<file path="src/rtl/mips_register_file_if.sv">
// ============================================================================
// Module  : mips_register_file_if
// Purpose : Read/write/latch bus between the multi-cycle control path and the
//           MIPS general-purpose register file.
// Revision: 1.0 - initial release
// ============================================================================
`default_nettype none

interface mips_register_file_if #(
  parameter int DATA_WIDTH = 32,
  parameter int ADDR_WIDTH = 5
);
  logic [ADDR_WIDTH-1:0] ReadReg1;
  logic [ADDR_WIDTH-1:0] ReadReg2;
  logic [ADDR_WIDTH-1:0] WriteReg;
  logic [DATA_WIDTH-1:0] WriteData;
  logic                  RegWrite;
  logic                  LoadAB;
  logic [DATA_WIDTH-1:0] ReadData1;
  logic [DATA_WIDTH-1:0] ReadData2;

  modport master (
    output ReadReg1, ReadReg2, WriteReg, WriteData, RegWrite, LoadAB,
    input  ReadData1, ReadData2
  );

  modport slave (
    input  ReadReg1, ReadReg2, WriteReg, WriteData, RegWrite, LoadAB,
    output ReadData1, ReadData2
  );
endinterface

`default_nettype wire

</file>
<file path="src/rtl/mips_register_file.sv">
// ============================================================================
// Module  : mips_register_file
// Purpose : 32-entry register file, $0 hardwired to zero, with registered A/B
//           operand latches and same-edge write-to-latch forwarding.
// Revision: 1.0 - initial release
// ============================================================================
`default_nettype none

module mips_register_file #(
  parameter int DATA_WIDTH = 32,
  parameter int ADDR_WIDTH = 5
) (
  input  wire                   clk,
  input  wire                   reset,
  mips_register_file_if.slave   bus
);

  localparam int c_DEPTH = 1 << ADDR_WIDTH;

  logic [DATA_WIDTH-1:0] r_regs [c_DEPTH];
  logic [DATA_WIDTH-1:0] r_a;
  logic [DATA_WIDTH-1:0] r_b;

  logic                  w_wr_en;
  logic [DATA_WIDTH-1:0] w_rd1;
  logic [DATA_WIDTH-1:0] w_rd2;

  // Writes to $0 are dropped here, which also keeps them out of forwarding.
  assign w_wr_en = bus.RegWrite && (bus.WriteReg != '0);

  always_comb begin
    w_rd1 = r_regs[bus.ReadReg1];
    if (bus.ReadReg1 == '0)
      w_rd1 = '0;
    else if (w_wr_en && (bus.WriteReg == bus.ReadReg1))
      w_rd1 = bus.WriteData;
  end

  always_comb begin
    w_rd2 = r_regs[bus.ReadReg2];
    if (bus.ReadReg2 == '0)
      w_rd2 = '0;
    else if (w_wr_en && (bus.WriteReg == bus.ReadReg2))
      w_rd2 = bus.WriteData;
  end

  always_ff @(posedge clk) begin
    if (reset) begin
      for (int i = 0; i < c_DEPTH; i++)
        r_regs[i] <= '0;
    end else if (w_wr_en) begin
      r_regs[bus.WriteReg] <= bus.WriteData;
    end
  end

  always_ff @(posedge clk) begin
    if (reset) begin
      r_a <= '0;
      r_b <= '0;
    end else if (bus.LoadAB) begin
      r_a <= w_rd1;
      r_b <= w_rd2;
    end
  end

  assign bus.ReadData1 = r_a;
  assign bus.ReadData2 = r_b;

endmodule

`default_nettype wire

</file>
<file path="src/flat_wrapper.sv">
// flat-port wrapper written by rule: the top's interface ports become plain ports
module mips_register_file_flat 
#(
  parameter int DATA_WIDTH = 32,
  parameter int ADDR_WIDTH = 5
)
  (clk, reset, bus_ReadReg1, bus_ReadReg2, bus_WriteReg, bus_WriteData, bus_RegWrite, bus_LoadAB, bus_ReadData1, bus_ReadData2);
  mips_register_file_if #(.DATA_WIDTH(DATA_WIDTH), .ADDR_WIDTH(ADDR_WIDTH)) bus_i ();
  input  wire clk;
  input  wire reset;
  input wire logic [$bits(bus_i.ReadReg1)-1:0] bus_ReadReg1;
  input wire logic [$bits(bus_i.ReadReg2)-1:0] bus_ReadReg2;
  input wire logic [$bits(bus_i.WriteReg)-1:0] bus_WriteReg;
  input wire logic [$bits(bus_i.WriteData)-1:0] bus_WriteData;
  input wire logic [$bits(bus_i.RegWrite)-1:0] bus_RegWrite;
  input wire logic [$bits(bus_i.LoadAB)-1:0] bus_LoadAB;
  output wire logic [$bits(bus_i.ReadData1)-1:0] bus_ReadData1;
  output wire logic [$bits(bus_i.ReadData2)-1:0] bus_ReadData2;
  assign bus_i.ReadReg1 = bus_ReadReg1;
  assign bus_i.ReadReg2 = bus_ReadReg2;
  assign bus_i.WriteReg = bus_WriteReg;
  assign bus_i.WriteData = bus_WriteData;
  assign bus_i.RegWrite = bus_RegWrite;
  assign bus_i.LoadAB = bus_LoadAB;
  assign bus_ReadData1 = bus_i.ReadData1;
  assign bus_ReadData2 = bus_i.ReadData2;
  mips_register_file #(.DATA_WIDTH(DATA_WIDTH), .ADDR_WIDTH(ADDR_WIDTH)) u_core (.clk(clk), .reset(reset), .bus(bus_i));
endmodule
</file>
<file path="config.mk">
export PLATFORM = asap7
export DESIGN_NAME = mips_register_file_flat
export DESIGN_NICKNAME = d
export VERILOG_FILES = /design/src/rtl/mips_register_file_if.sv /design/src/rtl/mips_register_file.sv /design/src/flat_wrapper.sv
export SDC_FILE = /design/constraint.sdc
export NUM_CORES = 2
export LEC_CHECK = 0
export ABC_AREA = 0
export BUFFER_PORTS_ARGS = -buffer_cell BUFx2_ASAP7_75t_R
export CORE_MARGIN = 3
export CORE_UTILIZATION = 50
export CORNER = BC
export CTS_BUF_LIST = BUFx8_ASAP7_75t_R
export DETAILED_ROUTE_END_ITERATION = 7
export HOLD_SLACK_MARGIN = 2.0
export PLACE_DENSITY = 0.76
export SLEW_MARGIN = 0
export SYNTH_ARGS = -nofsm -noshare
export SYNTH_HDL_FRONTEND = slang
export SYNTH_SLANG_ARGS = --single-unit
</file>
<file path="constraint.sdc">
# times in ps, capacitances in fF
create_clock -name clk -period 280 [get_ports clk]
set_input_delay 56 -clock clk [delete_from_list [all_inputs] [get_ports clk]]
set_output_delay 56 -clock clk [all_outputs]
set_load 1 [all_outputs]
</file>
# [Yosys cells after proc, flatten, opt, wreduce, memory -nomap -nowiden]
# Memory sizes are Yosys's and may differ from the RTL's.
# Cells that the tools add are included.
[word_totals] ff_bits=64 ram_bits=1024 inputBits=51 out_inout_bits=64 elab_cells=24 memories=1
[mem_list] name="u_core.r_regs" words=32 word_bits=32 read_ports=2 rd_clocked_by_memory_dff=0 write_ports=32 line_no="mips_register_file.sv:20" rtl="logic [DATA_WIDTH-1:0] r_regs [c_DEPTH];"
[op_classes] eq_ne=2 muxes=12 reduce_logical=7
[op_table] operator="two-way mux 32 bit" n=5
[op_table] operator="OR reduction 32 bit" n=1
[op_table] operator="== test 5 bit" n=2
[op_table] operator="zero test 5 bit" n=2
[op_table] operator="two-way mux 1 bit" n=6
[op_table] operator="two-way mux 5 bit" n=1
[op_table] operator="nonzero test 5 bit" n=1
[op_table] operator="logical AND 1 bit" n=3

# [Depth between registers and ports, before layout]
[logic_depth] depth_word=7 mapped_depth=11

# [Worst setup path before layout]
# Ideal clock, no wire load.
[synth_path] path_kind="input -> register" from="input bus_ReadReg2[0]" to="register u_core.r_b[26] (netlist: u_core.bus.ReadData2[26])" setup_ps=15.1 arrival_time_ps=242.2 t_required_ps=264.9 path_slack_ps=22.7 path_stages=11 cell_sequence="BUFx3 BUFx6f BUFx6f BUFx2 AND2x2 AO21x1 AO222x2 OAI21x1 AO21x1 AND3x1 OA21x2"
[synth_via] elab_chain_len=4 elab_cells_between_ends=6 cone_classes="eq/ne (1); mux (2); reduce/logical (2); memory (1)"
[synth_rtl] element="start, declared" line_no="flat_wrapper.sv:12" rtl="input wire logic [$bits(bus_i.ReadReg2)-1:0] bus_ReadReg2;"
[synth_rtl] element="branches (longest 3 deep; another with memory (32 x 32 bit))"
[synth_rtl] element="two-way mux 32 bit *" line_no="mips_register_file.sv:41" rtl="if (bus.ReadReg2 == '0)"
[synth_rtl] element="end signal, assigned" line_no="mips_register_file.sv:62" rtl="r_b <= w_rd2;"
[synth_rtl] element="end, declared" line_no="mips_register_file.sv:22" rtl="logic [DATA_WIDTH-1:0] r_b;"
# Mark *: on every way between the ends.
# A chain may end at the register's enable or synchronous reset.

# [Final worst setup path]
[layout_path] from="register u_core.r_a[8] (netlist: u_core.bus.ReadData1[8])" to="output bus_ReadData1[8]"
[layout_rtl] element="start, declared" line_no="mips_register_file.sv:21" rtl="logic [DATA_WIDTH-1:0] r_a;"
[layout_rtl] element="start signal, assigned" line_no="mips_register_file.sv:61" rtl="r_a <= w_rd1;"
[layout_rtl] element="end, declared" line_no="flat_wrapper.sv:17" rtl="output wire logic [$bits(bus_i.ReadData1)-1:0] bus_ReadData1;"
# No word-level cell between the ends.

==> summary.md <==
| Metric | Value |
|---|---|
| Status | complete, no violations |
| CP Data Arrival Time | 176 ps |
| Sw Ratio | a little over a quarter |
| Slew Limit Fails | 0 |
| Clk network pwr share | approximately 37% |
| Reg-to-reg endpoint | u_core.bus.ReadData1[30] |
| Gr usage total | 13.6% |
| # fillers | 8832 |
| Die height | 49.0 µm |
| CTS tree | built |
| Clock transition at the registers of the reported paths | 12 ps |
| First-pass DRT Iterations | 5 |
| Synth Area per Inst | 0.123 µm² |
| Top delay family on crit path | buffers and inverters |
| Hold buffers post-CTS | 7 |
| PD cells | 13200 mW/mm² |
| Power share of the sequential group | 45.8% |
| Critical path required time | ~220 ps |
| Yosys top cell area share | 33.3% |
| Fmax | 4320 MHz |
| Worst min-delay path startpoint | bus_WriteData[8] |
| Worst reg-to-reg setup slack | 73 ps |
| DRC | 0 |
| VDD IR max | 7300 µV |
| Vias in the first global route | approximately 64000 |
| Final setup violating endpoints | 0 |
| Xor/xnor share of the synthesized area | 0.173% |
| Core Rows | 158 |
| Hold WS | around 13 ps |
| Diode count | 0 |
| DP Cell Count | 7826 |
| Post-route setup slack | 48.3 ps |
| DRT iter0 DRCs | 2095 |
| Mapped Area | approximately 900 µm² |
| Critical-path cell list | INVx1, BUFx2 |
| PortBufs | between 100 and 150 |
| Final Wtd Congestion | 0.627 |
| Overflow after GRT | 0 |
| Mapped Nets | 7589 |
| Adder-Cell Fraction of Synth Area | 0% |
| Sw power | 3.49 mW |
| Final hold violation count | 0 |
| CP max-delay cell | DFFHQNx1 |
| Layout Utilization | 53.8% |
| Slew headroom | between 30% and 40% |
| Yosys warns | 1 |
| Die Wd | 49.0 µm |
| Share of layout cells above drive strength 1 | between 40% and 50% |
| Worst-Skew Late Latency | roughly 85 ps |
| Gate Count Post-Synth | 7538 |
| Antenna-violating nets left | 0 |
| Flops & latches, synth | 1056 |
| Max clock buf depth | 3 |
| Largest family of logic cells by synthesized area | compound AO/OA/AOI/OAI gates |
| Top cells by count, synth | 1091 x OAI21x1, 1084 x OA21x2, 1056 x DFFHQNx1, 841 x OA211x2, 731 x NAND2x1 |
| Root buf cell | BUFx8 |
| CP Capture Type | output pin |
| Buf/Inv on CP | 2 |
| Most frequent cell after synthesis | OAI21x1 |
| Leakage Power | 706 nW |
| Post-cts sizing count | 0 |
| Pin count of the biggest net entering global routing | 72 |
| IO Count | approximately 120 |
| Simple-gate share of the synthesized area | 14.3% |
| CORE AREA | 0.00183 mm² |
| Pre-CTS WS | -13.1 ps |
| Synth Flop Type | DFFHQNx1 |
| Reg2Reg Launch Point | u_core.r_regs[15][30] |
| H-tree Lvls | 4 |
| Sink Count | 1056 |
| Clock skew | 7.32 ps |
| Post-synthesis sequential area ratio | between 30% and 40% |
| Routed WL | 28300 µm |
| Unrepaired setup endpoints after global routing | no |
| Final worst path period share | 82.7% |
| Netlist cell types | 40 |
| P_int | ~9.5 mW |
| Layout area overhead | 6.48% |
| Hold Path Sink | u_core.r_regs[24][8] |
| MaxCap Viol Count | 0 |
| Post-DR wirelength/cell | 3.51 µm |
| Final net count | between 7000 and 8000 |
| DR vias/cell | 9.42 |
| Full die area | around 0.0024 mm² |
| Worst-margin pin slew | around 220 ps |
| Area leader, netlist | DFFHQNx1 |
| Post-route insts no fill | between 8000 and 9000 |
| Fraction of registers with async set/reset | 0% |
| Hold Path Depth | 2 |
| Reg2Reg Depth | 7 |
| Via count | 75800 |
| First-pass GRT wire length | 40100 µm |
| Minimum clock period | 232 ps |
| Crit-path max cell delay | 42 ps |
| Starting Density | 50.5% |
| Detailed Place HPWL | 19900 µm |
| Cts bufs inserted | 130 |
| Post-CTS setup buffers | 0 |
| Power share of the combinational group | between 10% and 20% |
| Hold Path Class | primary input to flip-flop |
| Crit path kind | flip-flop to output pin |
| Post-synthesis compound-gate area fraction | 42.5% |
| Crit Path Max Fanout | 3 |
| Startpoint Class | flip-flop |
| Area contributors post-synth | DFFHQNx1 33%, OAI21x1 14%, OA21x2 12%, OA211x2 11%, NAND2x1 6.9% |
-- logic make-up (layout without fill, tap and decap cells) --
kind of cell | count (synthesis) | after routing
AOI/OAI and AO/OA | 3558 | 3558
and+or+nand+nor | 1481 | 1481
buffers and inverters | 1433 | 1551
DFF | 1056 | 1056
xor gates and xnor gates | 10 | 10
-- power by group through the flow --
| stage | logic, mW | registers [mW] | clock network [mW] |
|---|---|---|---|
| CTS | 2.15 | 5.94 | 4.81 |
| floorplan | 1.70 | 6.10 | 0 |
| global route | 2.23 | 5.94 | 5.00 |
| finish | 2.18 | 5.94 | 4.84 |
| detailed placement | 2.14 | 6.11 | 0 |
| global placement | 2.12 | 6.11 | 0 |
-- per-layer routing --
| layer | vias up | track usage [%] | wire [µm] |
|---|---|---|---|
| M3 | 7177 | 27.3 | 13400 |
| M6 | 10 | 0 | 32 |
| M7 | - | 0.0507 | 19 |
| M4 | 853 | 4.68 | 4980 |
| M1 | 26500 | - | - |
| M5 | 28 | 3.66 | 1190 |
| M2 | 41300 | 30.4 | 8690 |
-- sequential cells by signal, summed over array words and instances (netlist names) --
signal,flops
u_core.bus.ReadData1,32
u_core.bus.ReadData2,32
u_core.r_regs,992
-- area by class of cell --
type,instances,area [µm²],area share (%)
multi-input cells,5049,528,53.6
clock inverters,58,3.13,0.318
clock buffers,161,28.2,2.86
inverters,598,26.3,2.67
repair buffers,734,79.7,8.09
well taps,396,11.5,1.17
flip-flops and latches,1056,308,31.3
-- worst max-delay path by stage --
stage	startpoint	end	slack, ps	cells after the start
5_1_grt	u_core.bus.ReadData1[8]	bus_ReadData1[8]	36	2
6_report	u_core.bus.ReadData1[8]	bus_ReadData1[8]	48	2
3_3_place_gp	bus_ReadReg2[0]	u_core.bus.ReadData2[22]	-13	10
4_1_cts	u_core.bus.ReadData1[8]	bus_ReadData1[8]	36	2
3_5_place_dp	bus_ReadReg2[0]	u_core.bus.ReadData2[22]	-13	10
2_1_floorplan	bus_ReadReg2[0]	u_core.bus.ReadData2[26]	23	11
-- cell usage in the layout (no fill, tap or decap), types with 14 or more instances in the layout --
master	Yosys	layout
AOI221x1	14	14
NAND2x1	731	720
BUFx6f	10	259
OA21x2	1084	1084
OAI21x1	1091	1091
AO21x1	381	381
BUFx8	0	164
OA211x2	841	841
BUFx3	99	351
AND2x2	198	198
AOI211x1	17	17
OR3x1	277	270
NAND2x2	12	23
OR2x2	98	98
DFFHQNx1	1056	1056
AND3x1	50	50
BUFx2	718	115
NOR2x1	27	27
AND4x1	28	28
AOI21x1	29	29
AO221x1	49	49
INVx1	595	631
OR4x1	36	35
-- worst reg2reg max path, delay by kind of cell, from the launching register on --
family	cells	stage delay, ps
DFF	1	47
AOI/OAI and AO/OA	4	95
and+or+nand+nor	3	59
-- through the flow --
| stage | power (mW) | TNS, ps | cell area (µm²) |
|---|---|---|---|
| after floorplan | 7.80 | 0 | 925 |
| final | 13.0 | 0 | 984 |
| after CTS | 12.9 | 0 | 984 |
| after global placement | 8.24 | -162 | 953 |
| after detailed placement | 8.25 | -181 | 953 |
| after global routing | 13.2 | 0 | 984 |
Note: power is estimated with default switching activity, not from simulation.
